**config.mk**
```make
export PLATFORM = ihp-sg13g2
export DESIGN_NAME = flow_control_unit_flat
export DESIGN_NICKNAME = d
export VERILOG_FILES = /design/src/rtl/flow_control_unit_if.sv /design/src/rtl/flow_control_unit.sv /design/src/flat_wrapper.sv
export SDC_FILE = /design/constraint.sdc
export NUM_CORES = 1
export LEC_CHECK = 0
export BUFFER_PORTS_ARGS = -buffer_cell sg13g2_buf_2
export CAP_MARGIN = 25
export CORE_ASPECT_RATIO = 1.25
export CORE_MARGIN = 17
export CORE_UTILIZATION = 37
export CTS_CLUSTER_DIAMETER = 150
export DETAILED_ROUTE_END_ITERATION = 16
export PLACE_DENSITY = 0.95
export SETUP_SLACK_MARGIN = 0.4
export SKIP_LAST_GASP = 1
export SLEW_MARGIN = 0
export SYNTH_ARGS = -nofsm -noshare
export SYNTH_HDL_FRONTEND = slang
export SYNTH_SLANG_ARGS = --single-unit
```
**constraint.sdc**
```tcl
create_clock -name clock -period 1.5 [get_ports clock]
set_input_delay 0.075 -clock clock [delete_from_list [all_inputs] [get_ports clock]]
set_output_delay 0.075 -clock clock [all_outputs]
set_load 0.02 [all_outputs]
```
**src/rtl/flow_control_unit_if.sv**
```systemverilog
// Control bundle produced by the flow CPU decoder and consumed by the datapath and VGA.
interface flow_control_unit_if;
  logic        program_counter_increment;
  logic [3:0]  alu_op;
  logic [15:0] alu_a_altern;
  logic [15:0] alu_b_altern;
  logic [3:0]  alu_a_select;
  logic [3:0]  alu_b_select;
  logic        alu_a_source;
  logic        alu_b_source;
  logic [3:0]  alu_out_select;
  logic [1:0]  alu_load_src;
  logic        alu_store_to_mem;
  logic        alu_store_to_stk;
  logic [3:0]  vga_color_select;
  logic [3:0]  vga_coord_select;
  logic        vga_plot;
  logic        vga_resetn;

  modport master (
    output program_counter_increment, alu_op, alu_a_altern, alu_b_altern, alu_a_select,
           alu_b_select, alu_a_source, alu_b_source, alu_out_select, alu_load_src,
           alu_store_to_mem, alu_store_to_stk, vga_color_select, vga_coord_select, vga_plot,
           vga_resetn
  );

  modport slave (
    input program_counter_increment, alu_op, alu_a_altern, alu_b_altern, alu_a_select,
          alu_b_select, alu_a_source, alu_b_source, alu_out_select, alu_load_src,
          alu_store_to_mem, alu_store_to_stk, vga_color_select, vga_coord_select, vga_plot,
          vga_resetn
  );
endinterface

```
**src/rtl/flow_control_unit.sv**
```systemverilog
// Instruction decoder and run/stop sequencer for the flow 16-bit CPU.
// Optional feature: define HALT_ON_ERROR_EN to stop on errored register operands.
module flow_control_unit (
  input  logic                clock,
  input  logic                reset,
  input  logic                user_clock,
  input  logic                switch_clock,
  input  logic                clock_lock,
  input  logic [15:0]         current_instruction,
  input  logic [15:0]         switches,
  input  logic [15:0]         zeroflag,
  input  logic [15:0]         signflag,
  input  logic [15:0]         overflow,
  input  logic [15:0]         errorbit,
  flow_control_unit_if.master ctrl
);

  typedef enum logic {StStopped, StRunning} state_e;

  state_e state_q, state_d;
  logic   user_clock_q;
  logic   running;
  logic   user_clock_rise;
  logic   halt;
  logic   unused_flags;

  logic [3:0] op, x, y, z;
  assign {op, x, y, z} = current_instruction;

  logic [3:0]  dec_alu_op;
  logic [15:0] dec_a_altern, dec_b_altern;
  logic [3:0]  dec_a_sel, dec_b_sel, dec_out_sel;
  logic        dec_a_src, dec_b_src;
  logic [1:0]  dec_load_src;
  logic        dec_st_mem, dec_st_stk;
  logic [3:0]  dec_color, dec_coord;
  logic        dec_plot, dec_vclr, dec_swcl, dec_taken;
  logic        uses_a, uses_b;

  assign running         = (state_q == StRunning);
  assign user_clock_rise = user_clock & ~user_clock_q;

  always_comb begin
    dec_alu_op   = 4'h0;
    dec_a_altern = 16'h0000;
    dec_b_altern = 16'h0000;
    dec_a_sel    = 4'h0;
    dec_b_sel    = 4'h0;
    dec_out_sel  = 4'h0;
    dec_a_src    = 1'b0;
    dec_b_src    = 1'b0;
    dec_load_src = 2'b00;
    dec_st_mem   = 1'b0;
    dec_st_stk   = 1'b0;
    dec_color    = 4'h0;
    dec_coord    = 4'h0;
    dec_plot     = 1'b0;
    dec_vclr     = 1'b0;
    dec_swcl     = 1'b0;
    dec_taken    = 1'b0;
    uses_a       = 1'b0;
    uses_b       = 1'b0;
    unique case (op)
      4'h1, 4'h2, 4'h3, 4'h4, 4'h5, 4'h6, 4'h7, 4'h8, 4'h9, 4'hA, 4'hB, 4'hC: begin
        dec_alu_op   = op;
        dec_out_sel  = x;
        dec_a_sel    = y;
        dec_b_sel    = z;
        dec_load_src = 2'b01;
        uses_a       = 1'b1;
        uses_b       = 1'b1;
      end
      4'hE: begin
        dec_alu_op   = 4'h1;
        dec_a_sel    = z;
        dec_b_altern = {12'h000, y};
        dec_b_src    = 1'b1;
        dec_out_sel  = z;
        dec_load_src = 2'b01;
        uses_a       = 1'b1;
      end
      4'hF: begin
        unique case (x[3:2])
          2'b00:   dec_taken = 1'b1;
          2'b01:   dec_taken = ~zeroflag[y];
          2'b10:   dec_taken = zeroflag[y];
          default: dec_taken = signflag[y];
        endcase
        dec_a_sel    = z;
        dec_b_sel    = y;
        dec_load_src = dec_taken ? 2'b01 : 2'b00;
        uses_a       = 1'b1;
        uses_b       = 1'b1;
      end
      4'h0: begin
        case (x)
          4'h1: begin
            dec_alu_op   = y;
            dec_a_altern = switches;
            dec_a_src    = 1'b1;
            dec_b_sel    = z;
            dec_out_sel  = z;
            dec_load_src = 2'b01;
            uses_b       = 1'b1;
          end
          4'h3: dec_swcl = 1'b1;
          4'h8: begin
            dec_color = y;
            dec_coord = z;
            dec_plot  = 1'b1;
          end
          4'h9: dec_vclr = 1'b1;
          4'hC: begin
            dec_a_sel   = y;
            dec_b_sel   = z;
            dec_out_sel = y;
            dec_st_mem  = 1'b1;
            uses_a      = 1'b1;
            uses_b      = 1'b1;
          end
          4'hD: begin
            dec_b_sel  = z;
            dec_st_stk = 1'b1;
            uses_b     = 1'b1;
          end
          4'hE: begin
            dec_a_sel    = y;
            dec_out_sel  = z;
            dec_load_src = 2'b10;
            uses_a       = 1'b1;
          end
          4'hF: begin
            dec_out_sel  = z;
            dec_load_src = 2'b11;
          end
          default: ;
        endcase
      end
      default: ;
    endcase
  end

`ifdef HALT_ON_ERROR_EN
  assign halt = running & ((uses_a & errorbit[dec_a_sel]) | (uses_b & errorbit[dec_b_sel]));
  assign unused_flags = ^overflow;
`else
  assign halt = 1'b0;
  assign unused_flags = ^{overflow, errorbit, uses_a, uses_b};
`endif

  // Register selects always decode so the datapath can preview operands while stopped.
  always_comb begin
    ctrl.alu_a_select              = dec_a_sel;
    ctrl.alu_b_select              = dec_b_sel;
    ctrl.alu_out_select            = dec_out_sel;
    ctrl.program_counter_increment = 1'b0;
    ctrl.alu_op                    = 4'h0;
    ctrl.alu_a_altern              = 16'h0000;
    ctrl.alu_b_altern              = 16'h0000;
    ctrl.alu_a_source              = 1'b0;
    ctrl.alu_b_source              = 1'b0;
    ctrl.alu_load_src              = 2'b00;
    ctrl.alu_store_to_mem          = 1'b0;
    ctrl.alu_store_to_stk          = 1'b0;
    ctrl.vga_color_select          = 4'h0;
    ctrl.vga_coord_select          = 4'h0;
    ctrl.vga_plot                  = 1'b0;
    ctrl.vga_resetn                = 1'b1;
    if (running) begin
      ctrl.alu_op           = dec_alu_op;
      ctrl.alu_a_altern     = dec_a_altern;
      ctrl.alu_b_altern     = dec_b_altern;
      ctrl.alu_a_source     = dec_a_src;
      ctrl.alu_b_source     = dec_b_src;
      ctrl.vga_color_select = dec_color;
      ctrl.vga_coord_select = dec_coord;
      ctrl.vga_resetn       = ~dec_vclr;
      if (!halt) begin
        ctrl.alu_load_src              = dec_load_src;
        ctrl.alu_store_to_mem          = dec_st_mem;
        ctrl.alu_store_to_stk          = dec_st_stk;
        ctrl.vga_plot                  = dec_plot;
        ctrl.program_counter_increment = ~dec_swcl & ~dec_taken;
      end
    end
  end

  // SWCL beats a simultaneous resume edge.
  always_comb begin
    state_d = state_q;
    if (dec_swcl || halt) begin
      state_d = StStopped;
    end else if (running && switch_clock) begin
      state_d = StStopped;
    end else if (user_clock_rise && !clock_lock) begin
      state_d = StRunning;
    end
  end

  always_ff @(posedge clock) begin
    if (reset) begin
      state_q      <= StStopped;
      user_clock_q <= 1'b1;
    end else begin
      state_q      <= state_d;
      user_clock_q <= user_clock;
    end
  end

endmodule

```
**src/flat_wrapper.sv**
```systemverilog
// flat-port wrapper written by rule: the top's interface ports become plain ports
module flow_control_unit_flat 
  (clock, reset, user_clock, switch_clock, clock_lock, current_instruction, switches, zeroflag, signflag, overflow, errorbit, ctrl_program_counter_increment, ctrl_alu_op, ctrl_alu_a_altern, ctrl_alu_b_altern, ctrl_alu_a_select, ctrl_alu_b_select, ctrl_alu_a_source, ctrl_alu_b_source, ctrl_alu_out_select, ctrl_alu_load_src, ctrl_alu_store_to_mem, ctrl_alu_store_to_stk, ctrl_vga_color_select, ctrl_vga_coord_select, ctrl_vga_plot, ctrl_vga_resetn);
  flow_control_unit_if ctrl_i ();
  input  logic clock;
  input  logic reset;
  input  logic user_clock;
  input  logic switch_clock;
  input  logic clock_lock;
  input  logic [15:0] current_instruction;
  input  logic [15:0] switches;
  input  logic [15:0] zeroflag;
  input  logic [15:0] signflag;
  input  logic [15:0] overflow;
  input  logic [15:0] errorbit;
  output wire logic [$bits(ctrl_i.program_counter_increment)-1:0] ctrl_program_counter_increment;
  output wire logic [$bits(ctrl_i.alu_op)-1:0] ctrl_alu_op;
  output wire logic [$bits(ctrl_i.alu_a_altern)-1:0] ctrl_alu_a_altern;
  output wire logic [$bits(ctrl_i.alu_b_altern)-1:0] ctrl_alu_b_altern;
  output wire logic [$bits(ctrl_i.alu_a_select)-1:0] ctrl_alu_a_select;
  output wire logic [$bits(ctrl_i.alu_b_select)-1:0] ctrl_alu_b_select;
  output wire logic [$bits(ctrl_i.alu_a_source)-1:0] ctrl_alu_a_source;
  output wire logic [$bits(ctrl_i.alu_b_source)-1:0] ctrl_alu_b_source;
  output wire logic [$bits(ctrl_i.alu_out_select)-1:0] ctrl_alu_out_select;
  output wire logic [$bits(ctrl_i.alu_load_src)-1:0] ctrl_alu_load_src;
  output wire logic [$bits(ctrl_i.alu_store_to_mem)-1:0] ctrl_alu_store_to_mem;
  output wire logic [$bits(ctrl_i.alu_store_to_stk)-1:0] ctrl_alu_store_to_stk;
  output wire logic [$bits(ctrl_i.vga_color_select)-1:0] ctrl_vga_color_select;
  output wire logic [$bits(ctrl_i.vga_coord_select)-1:0] ctrl_vga_coord_select;
  output wire logic [$bits(ctrl_i.vga_plot)-1:0] ctrl_vga_plot;
  output wire logic [$bits(ctrl_i.vga_resetn)-1:0] ctrl_vga_resetn;
  assign ctrl_program_counter_increment = ctrl_i.program_counter_increment;
  assign ctrl_alu_op = ctrl_i.alu_op;
  assign ctrl_alu_a_altern = ctrl_i.alu_a_altern;
  assign ctrl_alu_b_altern = ctrl_i.alu_b_altern;
  assign ctrl_alu_a_select = ctrl_i.alu_a_select;
  assign ctrl_alu_b_select = ctrl_i.alu_b_select;
  assign ctrl_alu_a_source = ctrl_i.alu_a_source;
  assign ctrl_alu_b_source = ctrl_i.alu_b_source;
  assign ctrl_alu_out_select = ctrl_i.alu_out_select;
  assign ctrl_alu_load_src = ctrl_i.alu_load_src;
  assign ctrl_alu_store_to_mem = ctrl_i.alu_store_to_mem;
  assign ctrl_alu_store_to_stk = ctrl_i.alu_store_to_stk;
  assign ctrl_vga_color_select = ctrl_i.vga_color_select;
  assign ctrl_vga_coord_select = ctrl_i.vga_coord_select;
  assign ctrl_vga_plot = ctrl_i.vga_plot;
  assign ctrl_vga_resetn = ctrl_i.vga_resetn;
  flow_control_unit u_core (.clock(clock), .reset(reset), .user_clock(user_clock), .switch_clock(switch_clock), .clock_lock(clock_lock), .current_instruction(current_instruction), .switches(switches), .zeroflag(zeroflag), .signflag(signflag), .overflow(overflow), .errorbit(errorbit), .ctrl(ctrl_i));
endmodule
```
==> results of run 1 <==
==> layer usage <==
metal,wire [um],GRT usage,vias to the layer above
Metal1,-,-,812
Metal2,4067,0.2224,712
Metal3,3482,0.1329,45
Metal4,171,0,0
Metal5,0,0,-
==> power breakdown <==
part | switching (uW) | internal [uW] | total [uW]
clock network | 17.9 | 72.2 | 90.2
logic | 122 | 149 | 272
registers | 0.428 | 72.7 | 73.1
==> synth_stat cells (2+ instances only) <==
cell	instances
nand2_1	13
buf_2	4
nand2b_1	6
a21oi_1	2
nand4_1	2
nand3b_1	2
dfrbpq_1	2
or2_1	3
nor4_1	2
inv_1	10
a221oi_1	2
nand3_1	6
nor3_1	3
mux4_1	8
a22oi_1	15
mux2_1	7
nor2_1	8
nor4_2	2
buf_1	18
or4_1	2
and3_1	3
and2_1	32
==> final timing paths <==
path                                              start                    to
worst max register to register           u_core.running        u_core.running
worst min register to register      u_core.user_clock_q        u_core.running
worst min-delay path                              reset        u_core.running
worst max-delay path            current_instruction[13]  ctrl_alu_b_select[2]
==> placed cells by master, fill, tap and decap left out, drive strengths merged, types with 3 or more instances in the layout <==
master  synthesis  routed
nand3           6       6
nand2          13      13
mux2            7       7
and3            3       3
buf            25     146
or2             3       3
nor4            4       4
nand2b          6       6
nor3            3       3
inv            10      10
mux4            8       8
a22oi          15      15
tielo           1      12
and2           32      32
nor2            8       8
==> sequential cells by signal (all words and copies together), names as in the netlist <==
signal / flops
u_core.running: 1
u_core.user_clock_q: 1
==> cell type report <==
type,instances,area [sq um]
Fill cell,237,1511
Multi-Input combinational cell,121,1506
Timing Repair Buffer,143,1471
Tie cell,14,101.6
Sequential cell,2,99.79
Inverter,10,56.25
Clock buffer,3,43.55
==> cells by family after synthesis <==
family                 synth area share
flip-flops                      0.05209
AO/OA/AOI/OAI                    0.1183
AND/OR/NAND/NOR                  0.4302
multiplexers                     0.2296
buffers and inverters            0.1621
other                          0.007717
==> repair_timing <==
item | 4_1_cts | 5_1_grt
setup buffers | 6 | 4
gates resized for setup | 10 | 25
endpoints found under the setup margin | 34 | 41
pin swaps | 3 | 13
==> through the flow <==
stage | setup slack, ns | total power [uW] | hold slack, ns | instance area, sq um
after floorplan | 0.4219 | 211.1 | 0.1308 | 1974
after CTS | 0.4099 | 400.5 | 0.04744 | 3035
after detailed placement | 0.2904 | 305.7 | 0.2002 | 2905
after global placement | 0.3282 | 300.3 | 0.1972 | 2905
after global routing | 0.3074 | 459.8 | 0.05437 | 3279
final | 0.3723 | 435.2 | 0.04914 | 3279
==> worst register-to-register path, stage by stage, from the launching register on <==
cell and delay (ns):
dfrbpq_2 0.18, buf_1 0.13, inv_2 0.08, buf_1 0.17, nand3_1 0.10, a221oi_1 0.14
==> run metrics, run 1 <==
number of antenna-violating nets in the routed design 0; I/O Buffers 121; post-DR wirelength/cell about 26 um; DRC 0; Die ar. 11120 sq um; tap cells 0; post-synthesis sequential area ratio 0.05209; Hold Path Stages 2; Synth Warn # 1; crit-path max FO 4; Syn Area/Cell 11.76 sq um; pwr dens approximately 130 nW/um^2; die height 113.7 um; Ports around 170; TritonCTS Buffers 3; post-synthesis cell count between 150 and 200; routed vias around 1600; Cell Count, Final, Fillers Out between 200 and 300; post-synth top area cell mux4_1; critical-path cell list buf_16, or4_1, buf_1, nor3_1, or3_2, a22oi_1, inv_1, buf_8; max-cap viol count 0; Worst Path Required between 1 and 1.5 ns; Final Hold Viols 0; setup violators final 0; fin util 0.6845; via/cell ratio between 5 and 6; min-delay worst type in -> reg; Worst-Skew Late Latency around 0.15 ns; Setup TNS Final 0 ns; final WL roughly 7700 um; grt total ovfl 0; synthesized area 1882 sq um; Layout Skew ~0.00053 ns; Area contributors post-synth mux4_1 (16%), and2_1 (15%), a22oi_1 (8.7%), buf_1 (6.9%), mux2_1 (6.8%); synth-to-layout area growth 74.25%; Distinct cells, synth 30; vias in the first global route ~1500; Die W around 98 um; critical-path cell with the highest stage delay or4_1; Worst setup SP type primary input; Total GRT Usage 0.08592; register bit total from synthesis 2; antenna violations before repair 0; first-pass GRT wire length 10590 um; Worst R2R Path Depth 5; Worst Tran Pin Value a little under 0.2 ns; top cell family by delay on the critical path simple AND/OR/NAND/NOR gates; Worst-path clk slew approximately 0.02 ns; slowest stage delay, CP between 0.2 and 0.25 ns; fin crit share 0.7518; gpl congestion ~0.61; share of cells above drive strength 1 0.4949; max-fanout violation count 0; NumNets Final a little under 400; CTS tree built; Core Area between 4000 and 5000 sq um; DP Wirelength ~6200 um; 1st-pass router iterations 4; Max-slew headroom 0.9213; CTS H-tree depth 1; crit path buf inv count 4; Setup crit end kind primary output; root buf cell buf_4; row cnt 20; status finished, final reports clean; Bufs on Longest Clock Path 2; Sink Count 2; starting density of the core 0.3928; Hold-fix buffers, CTS 0; Initial DRC Count just over 80; Leak Pwr ~0.13 uW; Peak supply drop 0.8002 mV; WP depth 8; fmax 886.8 MHz; dpl cells between 200 and 300; ant diodes 0; r2r setup slk 0.55 ns; Final Slew Violations 0; CP arrival around 1.1 ns; post-layout minimum cycle time approximately 1.1 ns; most common flop cell mapped by yosys dfrbpq_1; RSZ-0062 raised after global routing yes; largest net degree at the start of global routing 9; Yosys top cell area share 0.1621; Crit Path Category in -> out
Power figures use the tool's default switching activity.
==> inputs of run 2 (changes only) <==
Settings changed: CORE_UTILIZATION 37 to 34, PLACE_DENSITY 0.95 to 0.92.
Clock period 1.5 ns to 1.1 ns, I/O delays scaled along.
==> run 2 against run 1 <==
  * Sequential share of layout area is 0.70 points lower
  * Non-clock buffer count grew 19
  * Cell area increased by 30%
  * Worst hold slack got worse by 0.018 ns
  * Power up 58%
  * Combinational power grew 69%
  * Critical path type unchanged
  * Largest cell class is now buffers
==> run metrics, run 2 (synthesis results as in run 1) <==
fin crit share 0.9838; Core Area 5258 sq um; Place WS -0.007814 ns; Reg area ~100 sq um; Sequential Power Share 0.145; ant diodes 0; WP depth 8; share of cells above drive strength 1 0.6154; starting density of the core 0.3578; number of antenna-violating nets in the routed design 0; Sink Count 2; final WL around 8700 um; largest net degree at the start of global routing 9; Bufs on Longest Clock Path 2; CTS H-tree depth 1; max-fanout violation count 0; Final Cell Area approximately 4300 sq um; DP Wirelength 6643 um; Metal2 WL slightly below 5000 um; root buf cell buf_4; Setup crit end kind primary output; critical-path cell list buf_16, or4_1, nor4_2, buf_2, buf_2, a221oi_1, nor2_2, buf_8; Initial DRC Count between 70 and 80; grt total ovfl 0; switching part of the total 0.3269; WL Metal4 about 340 um; max-cap viol count 0; Final Hold Viols 0; Multi-input gate area 1591 sq um; P_sw roughly 220 uW; critical-path cell with the highest stage delay or4_1; Worst Tran Pin Value approximately 0.20 ns; Gate power share 0.669; fmax between 900 and 1000 MHz; antenna violations before repair 0; Final WS setup roughly 0.018 ns; Worst setup SP type primary input; Cell Count, Final, Fillers Out 312; Peak supply drop around 2.2 mV; Final Slew Violations 0; Worst Path Required 1.04 ns; RSZ-0062 raised after global routing yes; Setup TNS Final 0 ns; Die W roughly 100 um; Layout Skew approximately 0.00040 ns; vias in the first global route about 1700; via/cell ratio 5.276; wire length on Metal3 roughly 3500 um; I/O Buffers roughly 120; min-delay worst type in -> reg; tap cells 0; Worst-path clk slew ~0.020 ns; Leak Pwr roughly 0.12 uW; 1st-pass router iterations 4; Hold-fix buffers, CTS 0; CP arrival between 1 and 1.5 ns; gpl congestion 0.6034; die height about 120 um; fin util 0.8088; Worst R2R Path Depth 5; status finished, final reports clean; DRC 0; routed vias 1646; post-layout minimum cycle time between 1 and 1.5 ns; most used cell, CP buf_2; Crit Path Category in -> out; Hold Path Stages 2; TritonCTS Buffers 3; Post-DP Area roughly 3100 sq um; Die ar. 11780 sq um; dpl cells about 290; row cnt 21; most common cell after layout, fill and taps aside buf_2; Int Pwr about 460 uW; clock network power share 0.186; slowest stage delay, CP 0.24 ns; first-pass GRT wire length around 12000 um; setup violators final 0; crit path buf inv count 4; CTS tree built; Ports roughly 170; pwr dens 161.7 nW/um^2; Total GRT Usage 0.09547; Max-slew headroom 0.9204; post-DR wirelength/cell 27.95 um; crit-path max FO 7; fillers 211; top cell family by delay on the critical path simple AND/OR/NAND/NOR gates; most frequent cells in the layout buf_2 (81), buf_8 (48), buf_1 (27); synth-to-layout area growth 126.0%; Worst-Skew Late Latency ~0.15 ns; NumNets Final a little over 400
## run 2: cell types whose count changed in the layout (fill, tap and decap cells not counted), moves of 4 or more
cell / delta
inv_1: -8
buf_16: +4
buf_1: +13
buf_2: -36
buf_8: +40
inv_2: +7
and2_2: +21
and2_1: -21
nor2_1: -4
nor2_2: +4
## run 2: final timing paths
| check | from | end | slack, ns |
|---|---|---|---|
| max | current_instruction[14] | ctrl_alu_op[0] | 0.02 |
| min | reset | u_core.running | 0.03 |
| max reg2reg | u_core.running | u_core.running | 0.37 |
| min reg2reg | u_core.user_clock_q | u_core.running | 0.36 |
## run 2: stage by stage
stage | hold slack [ns] | power [uW]
4_1_cts | 0.02779 | 657.3
6_report | 0.03146 | 687.7
3_5_place_dp | 0.1829 | 441.0
2_1_floorplan | 0.1108 | 310.2
3_3_place_gp | 0.1815 | 432.0
5_1_grt | 0.03139 | 723.1
## run 2: power by group through the flow
| stage | Sequential, uW | Clock [uW] | Combinational (uW) |
|---|---|---|---|
| floorplan | 100 | 0 | 210 |
| global placement | 99.9 | 0 | 332 |
| detailed placement | 100 | 0 | 341 |
| CTS | 99.8 | 130 | 428 |
| global route | 100 | 137 | 486 |
| finish | 99.8 | 128 | 460 |
## run 2: routing by layer
metal,vias up,GRT usage,part of all wire
Metal5,-,0,0
Metal4,0,0.003574,0.039
Metal3,52,0.1354,0.40
Metal2,747,0.2538,0.56
Metal1,847,-,-
## run 2: layout make-up
| class | count | area share |
|---|---|---|
| Timing Repair Buffer | 162 | 0.5491 |
| Multi-Input combinational cell | 121 | 0.3741 |
| Tie cell | 14 | 0.02389 |
| Sequential cell | 2 | 0.02346 |
| Inverter | 10 | 0.01920 |
| Clock buffer | 3 | 0.01024 |
## run 2: worst reg2reg max path: cells and delay by family, from the launching register on
family,cells,stage delay (ns)
flip-flops,1,0.19
buffers and inverters,3,0.19
AO/OA/AOI/OAI,1,0.13
AND/OR/NAND/NOR,1,0.08
## run 2: repair_timing
item	4_1_cts	5_1_grt
pin swaps	18	17
setup buffers	12	6
setup endpoints to repair	54	54
resized for setup	64	18
cloned	0	0
==> inputs of run 3 (changes only) <==
Settings changed: CORE_ASPECT_RATIO 1.25 to unset, SKIP_CTS_REPAIR_TIMING set to 1.
==> run 3 against run 2 <==
  * The run now ends with setup timing unresolved
  * Maximum frequency is 3.2% lower
  * Final cell count down 0.64%
  * Combinational power is 4.6% lower
  * Sequential power about the same
  * Worst setup slack worse by 0.036 ns
  * Register-to-register slack better by 0.02 ns
  * Sequential share of layout area up 0.074 points
  * Global-route usage decreased by 1.0 points
  * Utilization fell by 3.2 points
  * Clock skew is essentially flat
  * Critical path type is now reg -> out
  * Critical endpoint is now ctrl_vga_color_select[1]
  * Largest power group unchanged
==> run metrics, run 3 (synthesis results as in run 1) <==
CTS tree built; most frequent cells in the layout buf_2 (85), buf_8 (44), buf_1 (23); starting density of the core 0.3544; first-pass GRT wire length between 10000 and 15000 um; P_sw around 220 uW; RR Startpoint u_core.running; pwr dens 161.6 nW/um^2; Worst Tran Pin Value 0.1883 ns; Cell Count, Final, Fillers Out 310; ant diodes 0; Final WS setup -0.01787 ns; most common cell after layout, fill and taps aside buf_2; gpl congestion about 0.63; Metal2 WL about 4900 um; switching part of the total 0.3295; Leak Pwr about 0.14 uW; Gate power share 0.659; Worst-path clk slew 0.02 ns; Initial DRC Count ~130; min-delay worst type in -> reg; number of antenna-violating nets in the routed design 0; Worst setup SP type flop; vias in the first global route roughly 1600; critical-path cell with the highest stage delay nor4_2; Worst R2R Path Depth 4; grt total ovfl 0; Ports about 170; status finished, violations left; Setup crit end kind primary output; Max-slew headroom 0.9249; largest net degree at the start of global routing 9; DP Wirelength 6687 um; Peak supply drop 2.824 mV; critical path startpoint u_core.running; critical path endpoint ctrl_vga_color_select[1]; r2r setup slk around 0.4 ns; routed vias about 1700; Total GRT Usage 0.08525; root buf cell buf_4; via/cell ratio around 5.6; I/O Buffers ~120; Bufs on Longest Clock Path 2; Final Slew Violations 0; NumNets Final roughly 410; Int Pwr around 450 uW; CP arrival around 1.1 ns; fillers 202; WL Metal4 between 300 and 400 um; row cnt 19; Sink Count 2; final WL ~9100 um; Worst Path Required around 1.0 ns; max-fanout violation count 0; tap cells 0; fmax 894.6 MHz; post-layout minimum cycle time between 1 and 1.5 ns; post-DR wirelength/cell ~29 um; Die W ~110 um; HP Start reset; synth-to-layout area growth 119.1%; Final Cell Area 4122 sq um; max-cap viol count 0; Crit Path Category reg -> out; fin crit share 1.016; Final Hold Viols 0; reg2reg end u_core.running; critical-path cell list nand3b_1, nor4_2, buf_4, and2_1, buf_2; crit-path max FO 7; Place WS -0.03363 ns; wire length on Metal3 ~3800 um; clock network power share 0.191; Core Area around 5300 sq um; Post-DP Area approximately 3000 sq um; Die ar. approximately 12000 sq um; 1st-pass router iterations 4; slowest stage delay, CP 0.20 ns; TritonCTS Buffers 3; Worst-Skew Late Latency approximately 0.15 ns; RSZ-0062 raised after global routing yes; CTS H-tree depth 1; failing checks setup timing; die height about 110 um; worst hold slack roughly 0.03 ns; share of cells above drive strength 1 0.6226; antenna violations before repair 0; Sequential Power Share 0.150; setup violators final 6; Layout Skew roughly 0.000014 ns; DRC 0; dpl cells about 290
==> run 3: layer usage <==
layer   GRT usage  vias up  share of wire
Metal4          0        0          0.043
Metal3     0.1354       79           0.42
Metal1          -      849              -
Metal5          0        -              0
Metal2     0.2163      816           0.54
==> run 3: final cells by class <==
type / instances / area, sq um / area share
flip-flops and latches: 2 / 99.79 / 0.02421
tie cells: 14 / 101.6 / 0.02465
repair buffers: 160 / 2215 / 0.5374
multi-input cells: 121 / 1588 / 0.3851
inverters: 10 / 74.39 / 0.01805
clock buffers: 3 / 43.55 / 0.01056
==> run 3: power groups by stage <==
stage	logic [uW]	clock network (uW)	registers, uW
after detailed placement	334	0	101
after global routing	462	136	100
after CTS	335	130	100
after global placement	323	0	101
final	439	127	99.8
after floorplan	210	0	100
==> run 3: how the worst min path moves through the flow <==
stage,endpoint,cells after the start,slack [ns]
finish,u_core.running,2,0.03
global route,u_core.running,2,0.03
CTS,u_core.running,2,0.03
detailed placement,u_core.running,2,0.18
global placement,u_core.running,2,0.18
floorplan,u_core.running,1,0.11
==> run 3: per-stage QoR <==
stage / total power (uW) / utilization / setup TNS (ns)
after global placement: 423.3 / 0.5759 / -0.008394
final: 666.0 / 0.7765 / -0.05172
after global routing: 698.8 / 0.7765 / -0.5043
after floorplan: 310.2 / - / 0
after detailed placement: 434.8 / 0.5759 / -0.04678
after CTS: 564.7 / 0.5841 / -0.4349
==> run 3: worst max-delay path: cells and delay by family, from the launching register on <==
kind                   cells  cell delay (ns)
buffers and inverters      2             0.27
DFF                        1             0.19
and+or+nand+nor            3             0.44
